--- config.mk ---
export PLATFORM = asap7
export DESIGN_NAME = serial_subtractor_ctrl
export DESIGN_NICKNAME = d
export VERILOG_FILES = /design/src/rtl/serial_subtractor_ctrl.sv
export SDC_FILE = /design/constraint.sdc
export NUM_CORES = 1
export LEC_CHECK = 0
export BUFFER_PORTS_ARGS = -buffer_cell BUFx2_ASAP7_75t_R
export CORE_MARGIN = 2
export CORE_UTILIZATION = 44
export CORNER = TC
export DETAILED_ROUTE_END_ITERATION = 6
export PLACE_DENSITY = 0.65
export SLEW_MARGIN = 5
export SYNTH_ARGS = -nofsm -noshare
export SYNTH_HDL_FRONTEND = slang
export SYNTH_SLANG_ARGS = --single-unit
--- constraint.sdc ---
# times in ps, capacitances in fF
create_clock -name clk -period 260 [get_ports clk]
set_input_delay 26 -clock clk [delete_from_list [all_inputs] [get_ports clk]]
set_output_delay 26 -clock clk [all_outputs]
set_load 1 [all_outputs]
--- src/rtl/serial_subtractor_ctrl.sv ---
// Serial subtractor controller: computes A - B - Bin one bit per cycle, LSB first,
// through a single shared 1-bit full-subtractor cell.
module serial_subtractor_ctrl #(
  parameter int WIDTH = 8
) (
  input  logic             clk,
  input  logic             rst_n,
  input  logic             start,
  input  logic [WIDTH-1:0] A,
  input  logic [WIDTH-1:0] B,
  input  logic             Bin,
  output logic             busy,
  output logic             done,
  output logic [WIDTH-1:0] Diff,
  output logic             Borr
);
  // state | meaning
  // IDLE  | waiting for start; last result held on Diff/Borr
  // RUN   | one operand bit pair consumed per cycle, LSB first
  // DONE  | one-cycle done pulse, then unconditional return to IDLE

  localparam int CW = $clog2(WIDTH) + 1;

  typedef enum logic [1:0] {
    IDLE = 2'd0,
    RUN  = 2'd1,
    DONE = 2'd2
  } state_t;

  state_t           state_q, state_d;
  logic [WIDTH-1:0] a_q, a_d;
  logic [WIDTH-1:0] b_q, b_d;
  logic [WIDTH-1:0] part_q, part_d;
  logic [WIDTH-1:0] diff_q, diff_d;
  logic [WIDTH-1:0] part_shift;
  logic             r_q, r_d;
  logic             borr_q, borr_d;
  logic [CW-1:0]    cnt_q, cnt_d;
  logic             cell_d;
  logic             cell_r;
  logic             last_bit;

  assign cell_d   = a_q[0] ^ b_q[0] ^ r_q;
  assign cell_r   = (~a_q[0] & b_q[0]) | (~a_q[0] & r_q) | (b_q[0] & r_q);
  assign last_bit = (cnt_q == CW'(WIDTH - 1));

  always_comb begin
    state_d    = state_q;
    a_d        = a_q;
    b_d        = b_q;
    r_d        = r_q;
    cnt_d      = cnt_q;
    part_d     = part_q;
    diff_d     = diff_q;
    borr_d     = borr_q;
    // New result bit enters at the MSB so that after WIDTH shifts bit 0 holds the LSB.
    part_shift = part_q >> 1;
    part_shift[WIDTH-1] = cell_d;

    unique case (state_q)
      IDLE: begin
        if (start) begin
          a_d     = A;
          b_d     = B;
          r_d     = Bin;
          cnt_d   = '0;
          part_d  = '0;
          state_d = RUN;
        end
      end
      RUN: begin
        a_d    = a_q >> 1;
        b_d    = b_q >> 1;
        r_d    = cell_r;
        cnt_d  = cnt_q + 1'b1;
        part_d = part_shift;
        if (last_bit) begin
          diff_d  = part_shift;
          borr_d  = cell_r;
          state_d = DONE;
        end
      end
      DONE: begin
        state_d = IDLE;
      end
      default: begin
        state_d = IDLE;
      end
    endcase
  end

  always_ff @(posedge clk or negedge rst_n) begin
    if (!rst_n) begin
      state_q <= IDLE;
      a_q     <= '0;
      b_q     <= '0;
      r_q     <= 1'b0;
      cnt_q   <= '0;
      part_q  <= '0;
      diff_q  <= '0;
      borr_q  <= 1'b0;
    end else begin
      state_q <= state_d;
      a_q     <= a_d;
      b_q     <= b_d;
      r_q     <= r_d;
      cnt_q   <= cnt_d;
      part_q  <= part_d;
      diff_q  <= diff_d;
      borr_q  <= borr_d;
    end
  end

  assign busy = (state_q == RUN);
  assign done = (state_q == DONE);
  assign Diff = diff_q;
  assign Borr = borr_q;

endmodule

# Word-level counts from Yosys, hierarchy flattened
# Index checks and enable logic that the tools add are counted.
# classes
addsub	1
muxes	13
eq_ne	5
reduce_logical	5
n_bitwise	8
# ops
operator	count
$pmux 8 s2	3
$mux 8	3
$pmux 4 s2	1
$reduce_and 2->1	3
$add 4x1->4 const B	1
$eq 4x3->1 const B	1
$mux 2	2
$mux 4	1
$pmux 2 s2	1
$and 1x1->1	3
$eq 2x1->1 const B	1
$eq 2x2->1 const B	1
$logic_not 2->1	1
$ne 2x1->1 const B	1
$ne 2x2->1 const B	1
$or 1x1->1	2
$pmux 1 s2	1
$reduce_bool 2->1	1
$xor 1x1->1	2
$mux 1	1
$not 1->1	1
# word_totals
regBits	40
out_inout_bits	11
elab_cells	40

# Logic depth before layout (Yosys ltp)
# Gate-level depths: netlist of the first run.
# logic_depth
ltp_word	5
depth_mapped	7
mapped_depth_nobuf	5

# Worst setup path after synthesis of the first run
# OpenSTA, ideal clock, no wires.
# synth_path
path_kind	register -> register
startpoint	register state_q[1]
endpoint	register a_q[4]
arrival_ps	212.6
setup_ps	25.9
path_buffers	2
required_time_ps	234.1
slack_ps	21.5
path_stages_with_launch	6
path_cell_list	DFFASRHQNx1 > BUFx3 > OA21x2 > BUFx3 > OA211x2 > AOI21x1
# synth_between
elab_chain_cells	3
# synth_lines
element	line	source
start: declaration	30	state_t state_q, state_d;
start signal: assignment	103	state_q <= state_d;
$eq 2x1->1 or $logic_not 2->1 (tied branches)	60	unique case (state_q)
$reduce_bool 2->1 (no line) or $ne 2x2->1 (tied branches)	-	
$reduce_and 2->1 (no line)	-	
end signal: assignment	95	a_q <= '0;
end signal: assignment	104	a_q <= a_d;
end: declaration	31	logic [WIDTH-1:0] a_q, a_d;
# Several ways; a longest one is shown, not always the timed one.
# A chain may end at the register's enable or synchronous reset.

# Worst setup path after layout of the first run
# layout_path
startpoint	register state_q[0]
endpoint	output port done
# layout_between
elab_chain_cells	1
# layout_lines
element	line	source
$eq 2x2->1	115	assign done = (state_q == DONE);
end: declaration	13	output logic done,
# No other way between the ends.

==> results of run 1 <==
==> power breakdown <==
group | leakage (nW) | switching, mW | total [mW] | internal, mW
sequential | 6.69 | 0.0671 | 0.361 | 0.293
clock | 0.964 | 0.0587 | 0.109 | 0.0501
combinational | 13.7 | 0.206 | 0.430 | 0.224
total | 21.3 | 0.332 | 0.900 | 0.568
==> path summary, 6_finish.rpt <==
check | to | slack, ps | depth (start not counted)
min in group asynchronous | b_q[3] | 11 | 2
setup / recovery | done | 9 | 3
setup reg to reg | r_q | 23 | 4
max in group asynchronous | state_q[1] | 206 | 2
hold / removal | a_q[0] | 6 | 4
hold reg to reg | b_q[1] | 55 | 1
==> final cells by class <==
| type | instances | area [µm²] | area share, % |
|---|---|---|---|
| clock buffers | 7 | 0.744 | 2.16 |
| clock inverters | 1 | 0.0729 | 0.212 |
| well taps | 58 | 1.69 | 4.91 |
| inverters | 36 | 1.79 | 5.21 |
| tie cells | 39 | 1.71 | 4.96 |
| repair buffers | 40 | 3.15 | 9.15 |
| flip-flops and latches | 39 | 14.8 | 42.9 |
| multi-input cells | 99 | 10.5 | 30.5 |
==> per-stage QoR <==
| step | std cells | cell area [µm²] | power (mW) | hold slack (ps) | util (%) |
|---|---|---|---|---|---|
| after floorplan | 223 | 29.8 | 0.733 | 4.84 | - |
| after global placement | 307 | 33.1 | 0.785 | 57.4 | 53.3 |
| after detailed placement | 307 | 33.1 | 0.789 | 57.8 | 53.3 |
| after CTS | 315 | 34.0 | 0.895 | 0.633 | 54.7 |
| after global routing | 319 | 34.4 | 0.939 | 1.23 | 55.4 |
| final | 319 | 34.4 | 0.900 | 6.16 | 55.4 |
==> repair_timing <==
item	4_1_cts	5_1_grt
endpoints found under the hold margin	0	5
endpoints found under the setup margin	1	2
setup buffers	0	2
hold buffers	0	2
resized for setup	2	5
==> sequential cells by signal, indices dropped and copies added, names as in the netlist <==
signal,cells
Diff,8
r_q,1
cnt_q,4
state_q,2
Borr,1
part_q,7
b_q,8
a_q,8
==> metal layers <==
layer	routed length [µm]	up-vias
M1	-	725
M2	202	1045
M3	237	88
M4	39	17
M5	18	0
M6	0	0
M7	0	-
==> cells by family after synthesis <==
family / count (synthesis) / synth area share [%]
AOI/OAI and AO/OA: 59 / 23.9
buffers and inverters: 46 / 10.4
and+or+nand+nor: 39 / 12.4
DFF: 39 / 52.5
adders and majority gates: 1 / 0.725
other: 1 / 0.155
==> critical path, stage by stage, from the launching register on <==
cell and delay, ps:
DFFASRHQNx1 90, BUFx6f 38, AND2x4 24, BUFx2 19
==> cell usage in the layout (no fill, tap or decap), types with 7 or more instances in the layout <==
master / Yosys / routed
DFFASRHQNx1: 39 / 39
TIEHIx1: 1 / 39
BUFx2: 4 / 37
INVx1: 33 / 33
OR3x1: 16 / 16
OA211x2: 15 / 15
AOI21x1: 15 / 15
OA21x2: 12 / 12
NAND2x1: 9 / 9
AO21x1: 7 / 7
==> flow_results.org, run 1 <==
** Global route
- Entering global routing, the biggest net connects 40 pins.
- Global routing consumed, on the M4 layer, ~2.0% of the routing resources.
- For this run the aggregate overflow at the end of global routing stands at 0.
- The via count of the first global-routing pass came to between 1,500 and 2,000.
- The global routing stage identified its most utilized layer as M2.
- M3 demand-to-capacity share in global routing :: approximately 8.0%
- Global-route M2 utilization :: under 10%
- Across every metal layer, demand over resource in global routing totals 4.20%.
- The first global-routing pass estimated around 820 µm of wire.

** Timing
- After layout, the minimum clock period comes to between 200 and 300 ps.
- At the pin with the least slew margin, the transition time is around 180 ps.
- Setup repair after global routing missed its margin :: no
- The worst path uses 96.5% of the clock period.
- Setup slack closes at slightly above 9 ps.
- Final-report max-slew violation count :: 0
- Final Hold Vio Count :: 0
- In this run the tightest slew margin relative to its limit is 44.1%.
- After routing, the total negative slack on setup checks comes to 0 ps.
- Setup violations remaining at the end of the flow were counted as 0.
- Static timing analysis puts the maximum clock frequency at between 3000 and 4000 MHz.
- Worst clock skew on the final layout :: around 5.6 ps

** Layout
- Of the cells placed in the final design, the portion with a size suffix greater than 1 is a little under a third.
- Antenna diode count :: 0
- Final net count :: between 200 and 300
- Final-layout fill cell count :: about 350
- Relative to the synthesized area, the layout overhead comes to 22.2%.

** Status
- The run finished with clean final reports.

** Routing
- Dividing the detail-routed via count by the number of cells gives roughly 5.9.
- Via total after detailed routing :: approximately 1,900
- After detailed routing, the average wire length per cell comes to ~1.6 µm.
- Drt pass-1 iters :: 2
- Starting DRC count in detailed routing :: 49
- DRC Markers :: 0
- Final WL :: 497 µm
- Once detail routing completed, the nets flagged for antenna violations numbered 0.

** Clock network
- Clock tree root buffer cell :: BUFx2
- The H-tree was split into 2 levels.
- Clock latency on the worst-skew pair, taken at its later pin, is approximately 54 ps.
- Num CTS Buffers :: 5
- Clock tree from TritonCTS :: built
- Number of buffers on the longest clock path :: 2
- Clock slew at the register clock pins of the worst setup and hold paths :: approximately 36 ps
- Num Clock Sinks :: 39

** Placement
- DP Worst Slack :: between 20 and 25 ps
- HPWL reported at the end of detailed placement :: ~350 µm
- Port buffering added 30 buffers.
- Final weighted congestion of routability-driven global placement :: about 0.54

** Floorplan
- Horizontal die dimension :: approximately 12 µm
- The die is 12.0 µm tall.
- 31 I/O pins were placed.
- The initial utilization of the core area, before any placement, comes to ~45%.
- After floorplanning, the core was divided into 29 placement rows.
- The die covers around 140 µm².
- After floorplanning, the core was sized to cover between 60 and 70 µm².

** Hold path
- Class of the worst hold path :: input pin to register
- Worst min-delay path startpoint :: A[0]

** Logic synthesis
- Ranked by total cell area, the synthesized netlist is headed by DFFASRHQNx1 52%, AOI21x1 6.2%, OA211x2 6.2%.
- Among all cell types in the netlist, the one instantiated most often is DFFASRHQNx1.
- After synthesis, flip-flops and latches occupy about 52% of the total area.
- The netlist uses 26 different library cells.
- The largest total area in the synthesized netlist belongs to DFFASRHQNx1.
- For this run, the number of Yosys warnings is 1.
- In the synthesized netlist the dominant register cell turns out to be DFFASRHQNx1.
- Synthesis produced roughly 190 cells.
- The synthesized netlist occupies a cell area of 28.2 µm².
- Syn Area/Cell :: roughly 0.15 µm²
- Share of flip-flops with an asynchronous set or reset :: 100%
- In this run, synthesis produced a sequential element count of 39.
- Most instantiated cells after synthesis :: 39 x DFFASRHQNx1, 33 x INVx1, 16 x OR3x1
- The share of synthesized area in the top cell type comes to a little over half.

** Worst setup path
- Maximum fanout count along the critical path :: 18
- At the worst endpoint, the arrival time is about 220 ps.
- The critical path starts at state_q[0].
- STA classifies the critical path startpoint as a register.
- The worst setup path is captured at an output pin.
- The startpoint identified for the worst register-to-register timing path is state_q[0].
- Worst setup path class :: register to output pin
- Required time worst endpoint :: about 230 ps

** Pwr
- IR analysis of the VDD net gives a maximum drop of 5.86 mV.
- Total power density per cell area :: between 20,000 and 30,000 mW/mm²
- Leakage power figure :: about 21 nW

** Job
- The tool flagged a number of max-cap violations equal to 0.
(Power assumes the default switching activity.)
==> inputs of run 2 (changes only) <==
- ABC_AREA: unset -> 1
==> run 2 against run 1 <==
Against the previous run:
- largest power group unchanged
- hold slack worse by 3.1 ps
- critical path depth stayed put
- synthesized cell count is 12% higher
- critical path type unchanged
- first-iteration DRC count is 18% higher
==> flow_results.org, run 2 <==
** Timing
- The worst path in the final design needs a cycle of approximately 250 ps, including I/O delays and setup.
- The clock arrives with around 5 ps of skew.
- Total negative slack :: 0 ps
- Setup repair after global routing left no endpoint under its margin.
- Post-route worst hold slack :: 3.02 ps
- The count of endpoints failing hold in the final timing report was 0.
- The number of slew-limit violations in the final report came to 0.
- At the pin with the least slew margin, the transition time is about 180 ps.
- Setup violations remaining at the end of the flow were counted as 0.
- Fraction of the cycle the final worst path needs :: between 90 and 100%
- Relative max-transition margin :: 45.0%
- For this run, the top clock speed supported by timing is a little over 4000 MHz.

** Layout
- Fraction of layout instances using a drive strength above 1 :: approximately 29%
- Leaving out fill and tap cells, the most frequent cell in the layout is BUFx2.
- Leaving out fill and tap cells, the most frequent cells in the layout are 61 x BUFx2, 41 x OAI21x1, 39 x DFFASRHQNx1, 39 x TIEHIx1, 38 x INVx1.
- Cell area after layout :: roughly 38 µm²
- Measured on the finished design, the core utilization comes to a little under three fifths.
- From synthesis to final layout, the design area changed by 24.9%.
- Antenna diode count :: 0
- The net count of the finished layout is 325.

** Routing
- After detailed routing, no signal wire sits above M5.
- Via total after detailed routing :: 1,983
- Ratio of routed vias to standard cells :: 5.43
- The detail route stage leaves a number of antenna-violating nets equal to 0.
- After detailed routing, the average wire length per cell comes to roughly 1.4 µm.
- The routed design uses 239 µm of M3 wire.
- After detailed routing, the wire length on M2 is 201 µm.
- DRC Markers :: 0
- Starting DRC count in detailed routing :: 58
- The pre-antenna-repair detailed-routing pass consisted of 2 iterations.
- Summed over all nets, wire length on M4 after detailed routing comes to 47 µm.
- The final layout contains routed wiring with a total length of between 500 and 600 µm.

** Status
- The run finished with clean final reports.

** Worst setup path
- The setup path with the least slack is of type register to output pin.
- Delay of the slowest cell on the worst path :: between 70 and 80 ps
- Tracing the worst setup path back leads to its startpoint at state_q[0].
- Crit end category :: output pin
- Critical path arrival :: between 200 and 250 ps
- The slowest stage of the critical path is the DFFASRHQNx1 cell.
- Required time worst endpoint :: ~230 ps
- The startpoint identified for the worst register-to-register timing path is state_q[1].
- Maximum fanout count along the critical path :: 24
- The worst setup path is launched from a register.
- CP cell instances :: NOR2x2 > BUFx12f > BUFx2

** Clock network
- TritonCTS created 5 clock buffers.
- Clock tree from TritonCTS :: built
- CTS placed an instance of BUFx2 at the clock tree root.
- At the later pin of the worst-skew pair, clock insertion delay measures 53 ps.
- Number of buffers on the longest clock path :: 2
- Num Clock Sinks :: 39
- The H-tree generated during clock tree synthesis spans 2 levels.
- Clock-pin slew was measured on the worst setup and hold paths at about 36 ps.

** Pwr
- Power spread over the standard cell area amounts to about 23,000 mW/mm².
- The analysis attributes to cell leakage a power of 24.0 nW.
- Combinational logic is responsible for 51.8% of the overall power.
- Worst ir drop on vdd :: 5.68 mV
- Net switching power figure :: around 370 µW
- Sequential share of power :: approximately 37%
- The internal power of the cells totals 500 µW.
- The share of total power dissipated in the clock network is a little under an eighth.
- Net switching share of the total power :: 42.6%

** Logic synthesis
- Number of instances in the synthesized netlist :: roughly 210
- Most instantiated cells after synthesis :: 41 x OAI21x1, 39 x DFFASRHQNx1, 38 x INVx1
- Among all cell types in the netlist, the one instantiated most often is OAI21x1.
- Total of warnings raised by yosys :: 1
- Share of synthesized area occupied by flip-flops and latches :: about half
- Yosys attributes the largest share of cell area to DFFASRHQNx1 48%, OAI21x1 16%, INVx1 5.4%.
- Cell type contributing the most total cell area after synthesis :: DFFASRHQNx1
- Counting distinct cell types in the post-synthesis netlist gives 23.
- A synthesized cell averages about 0.15 µm².
- The synthesized design devotes to its leading area cell type between 40% and 50% of total area.
- In the synthesized netlist the async set-or-reset flop fraction comes to between 90% and 100%.
- Primary flip-flop cell chosen by synthesis mapping :: DFFASRHQNx1
- After synthesis the cells add up to ~30 µm².
- After synthesis the netlist holds a flip-flop and latch count of 39.

** Global route
- First-pass GRT wire length :: roughly 860 µm
- Grt ovf :: 0
- Entering global routing, the biggest net connects 40 pins.
- The via count of the first global-routing pass is 1,820.
- Global routing used 4.26% of the available tracks.

** Floorplan
- Ports placed on the boundary :: 31
- Die Span Y :: ~12 µm
- Horizontal die dimension :: between 10 and 15 µm
- The floorplan has 30 rows.
- Once the floorplan was initialized, standard cells occupied 45.9% of the core.
- In this run the standard cell core region covers 66.9 µm².
- The die covers approximately 150 µm².

** Hold path
- Worst min-delay path startpoint :: A[2]
- The tightest min-delay check is of the input pin to register type.

** Placement
- In this run the tool buffered the top-level ports with 30 buffer cells.
- The HPWL after detailed placement is 349 µm.
- Final weighted congestion of routability-driven global placement :: 0.522
- Once placement finished, the instance area stood at between 30 and 40 µm².

** Job
- Max-cap violations in this run came to 0.
==> run 2: kinds of logic after synthesis <==
group           synth area share (%)
buf+inv                         9.63
fa+ha+maj                      0.664
compound gates                  21.1
flops                           48.1
other cells                    0.142
simple gates                    19.9
xor+xnor                       0.522
==> run 2: layer usage <==
| metal | vias to the layer above | global-route usage, % |
|---|---|---|
| M7 | - | 0 |
| M3 | 65 | 7.62 |
| M6 | 0 | 0 |
| M5 | 0 | 1.43 |
| M2 | 1102 | 9.86 |
| M4 | 17 | 2.10 |
| M1 | 799 | - |
==> run 2: critical path: cells and delay by family, from the launching register on <==
family / cells / cell delay, ps
buffers and inverters: 2 / 55
DFF: 1 / 78
and+or+nand+nor: 1 / 29
==> run 2: timing repair <==
action | CTS | global route
gates resized for setup | 0 | 2
setup endpoints to repair | 1 | 1
hold endpoints to repair | 17 | 7
hold buffers | 17 | 7
setup buffers | 1 | 1
gates cloned | 0 | 0
==> run 2: cell type report <==
class,count,area [µm²]
repair buffers,59,4.55
clock buffers,8,0.714
tie cells,39,1.71
multi-input cells,118,13.0
well taps,60,1.75
inverters,42,1.95
flip-flops and latches,39,14.8
fillers,360,28.5
==> run 2: path summary, 6_finish.rpt <==
kind / to / slack, ps / depth (start not counted)
setup reg to reg: a_q[1] / 22 / 6
max in group asynchronous: cnt_q[3] / 205 / 2
hold / removal: a_q[2] / 3 / 4
min in group asynchronous: Diff[1] / 13 / 2
setup / recovery: busy / 13 / 3
hold reg to reg: cnt_q[3] / 61 / 1
==> run 2: power groups by stage <==
| stage | clock network, mW | logic (mW) | registers (mW) |
|---|---|---|---|
| floorplan | 0 | 0.399 | 0.322 |
| global placement | 0 | 0.437 | 0.328 |
| detailed placement | 0 | 0.442 | 0.327 |
| CTS | 0.102 | 0.449 | 0.321 |
| global route | 0.108 | 0.481 | 0.325 |
| finish | 0.0998 | 0.452 | 0.321 |
==> run 2: metrics by stage <==
| step | total power [mW] | std cells | setup WS (ps) |
|---|---|---|---|
| 2_1_floorplan | 0.720 | 246 | 36.8 |
| 5_1_grt | 0.914 | 365 | 0.550 |
| 3_3_place_gp | 0.765 | 331 | 37.7 |
| 3_5_place_dp | 0.770 | 331 | 35.3 |
| 4_1_cts | 0.871 | 357 | 4.83 |
| 6_report | 0.872 | 365 | 13.4 |
==> inputs of run 3 (changes only) <==
- CORE_ASPECT_RATIO: unset -> 0.75
- SKIP_CTS_REPAIR_TIMING: unset -> 1
==> run 3 against run 2 <==
Against the previous run:
- the run now ends with negative hold slack unresolved
- combinational power grew 2%
- final area shrank 1.9%
- worst setup slack gained 2.0 ps
- largest power group unchanged
==> flow_results.org, run 3 (synthesis results as in run 2) <==
** Status
- The run finished, with violations left.
- The final reports fail on negative hold slack.

** Worst setup path
- For the worst setup path, the data arrival time is about 220 ps.
- STA classifies the critical path startpoint as a register.
- Of all nets on the critical path, the largest fanout is 13.
- The worst setup path is of the register to output pin kind.
- WP buf/inv :: 3
- Among cell families on the critical path, the largest total delay comes from flip-flops.
- Crit end category :: output pin
- Delay of the slowest cell on the worst path :: 78 ps
- Cell depth of the worst setup path :: 4
- Data on the critical path is required at its endpoint by ~230 ps.
- The largest individual stage delay along the critical path comes from the cell DFFASRHQNx1.
- For the worst flop-to-flop path, the logic depth is 6.
- CP cell instances :: INVx2 > NOR2x2 > BUFx12f > BUFx2

** Global route
- Largest net degree at the start of global routing :: 40
- Number of global-route vias before repair :: around 1,700
- After global routing the overflow that remains totals 0.
- Global routing used under 10% of the available tracks across all layers.
- The first global-routing pass estimated around 840 µm of wire.

** Timing
- Clock period minus worst slack :: 245 ps
- Finish-stage setup viols :: 0
- Post-route worst hold slack :: -3.80 ps
- Setup repair after global routing left no endpoint under its margin.
- Worst clock skew on the final layout :: 4.16 ps
- For the pin with the worst max-slew slack, the measured transition is 179 ps.
- Final Hold Vio Count :: 4
- The worst pin sits at a relative slew slack of between 40% and 50%.
- Setup ws final :: roughly 15 ps
- Static timing analysis puts the maximum clock frequency at approximately 4100 MHz.
- Fraction of the cycle the final worst path needs :: roughly 94%
- Final-report max-slew violation count :: 0

** Pwr
- Net switching power figure :: about 370 µW
- Int Power :: about 500 µW
- Sequential share of power :: ~37%
- Net switching share of the total power :: a little over two fifths
- In this run the power density over the cells is 22,800 mW/mm².
- For this design the static power due to leakage is ~23 nW.
- Combinational logic is responsible for 53.9% of the overall power.
- VDD sags by at most roughly 6.1 mV.
- Clock share of power :: ~8.7%

** Job
- Max-Cap Viols :: 0

** Clock network
- Clock tree from TritonCTS :: built
- The cell sitting at the root of the clock tree is a BUFx2.
- In this run, CTS created clock tree buffers numbering 5.
- At the later pin of the worst-skew pair, clock insertion delay measures between 50 and 60 ps.
- Num Clock Sinks :: 39
- CTS built an H-tree with a depth of 2.
- No sink is reached through more buffers than the 2 on the longest clock path.
- After clock tree synthesis, the clock-pin slew on the worst setup and hold paths is about 32 ps.

** Placement
- Count of placed standard cells including taps :: between 300 and 400
- Input and output buffers added on the ports amount to 30.
- Timing analysis after detailed placement gives a worst setup slack of ~38 ps.
- At the end of routability-driven placement, the weighted congestion stood at 0.544.
- HPWL reported at the end of detailed placement :: approximately 370 µm
- Placed Area :: about 35 µm²

** Routing
- Final WL :: between 500 and 600 µm
- For this run, the detailed router's first-pass iteration total came to 3.
- After detailed routing, the average wire length per cell comes to 1.46 µm.
- The count of nets left with antenna violations once routing finished came out at 0.
- Starting DRC count in detailed routing :: 38
- Via total after detailed routing :: 1,934
- Ratio of routed vias to standard cells :: about 5.5
- DRC Markers :: 0

** Floorplan
- Ports placed on the boundary :: 31
- In this run the core area contains 26 standard-cell rows.
- In this run the horizontal extent of the chip is ~14 µm.
- Area of the core region :: ~67 µm²
- Area of the die :: approximately 150 µm²
- For this configuration, the core starts out at a cell density of 45.8%.
- Die Span Y :: 11.2 µm

** Layout
- Fraction of layout instances using a drive strength above 1 :: 27.1%
- Most frequent cells in the layout :: 53 x BUFx2, 41 x OAI21x1, 39 x DFFASRHQNx1, 39 x TIEHIx1, 38 x INVx1
- In the final design database the tool counted approximately 320 nets.
- Leaving out fill and tap cells, the most frequent cell in the layout is BUFx2.
- Excluding fillers, the count of instances in the completed layout stands at between 300 and 400.
- Cell area after layout :: ~38 µm²
- From synthesis to final layout, the design area changed by 22.5%.
- The repair_antennas step left the layout with diodes totalling 0.

** Hold path
- Class of the worst hold path :: input pin to asynchronous set/reset pin
==> run 3: final timing paths <==
check	startpoint	to	slack, ps
max in group asynchronous	rst_n	a_q[3]	220
min in group clk	B[7]	b_q[7]	6
worst min register to register	cnt_q[3]	cnt_q[3]	61
worst max register to register	state_q[1]	Diff[5]	29
worst min-delay path	rst_n	b_q[4]	-4
worst max-delay path	state_q[1]	busy	15
==> run 3: per-stage QoR <==
stage               setup TNS [ps]  util (%)  power [mW]
floorplan                        0         -       0.720
global placement                 0      52.8       0.766
detailed placement               0      52.8       0.770
CTS                          -12.2      53.5       0.843
global route                     0      56.1       0.901
finish                           0      56.1       0.859
==> run 3: cell type report <==
type                            count  area, µm²
Multi-Input combinational cell    118       13.0
Inverter                           42       1.95
Sequential cell                    39       14.8
Tie cell                           39       1.71
Timing Repair Buffer               55       4.32
Tap cell                           52       1.52
Fill cell                         395       29.4
Clock buffer                        6      0.437
==> run 3: power by group through the flow <==
| stage | combinational (mW) | sequential, mW | clock, mW |
|---|---|---|---|
| after floorplan | 0.399 | 0.322 | 0 |
| after global placement | 0.438 | 0.328 | 0 |
| after detailed placement | 0.443 | 0.328 | 0 |
| after CTS | 0.443 | 0.322 | 0.0775 |
| after global routing | 0.493 | 0.326 | 0.0825 |
| final | 0.463 | 0.321 | 0.0749 |
==> run 3: metal layers <==
layer  routed length, µm  track usage, %
M7                     0               0
M4                    44            2.02
M6                     0               0
M2                   211            9.75
M5                    32            1.41
M3                   223            7.78
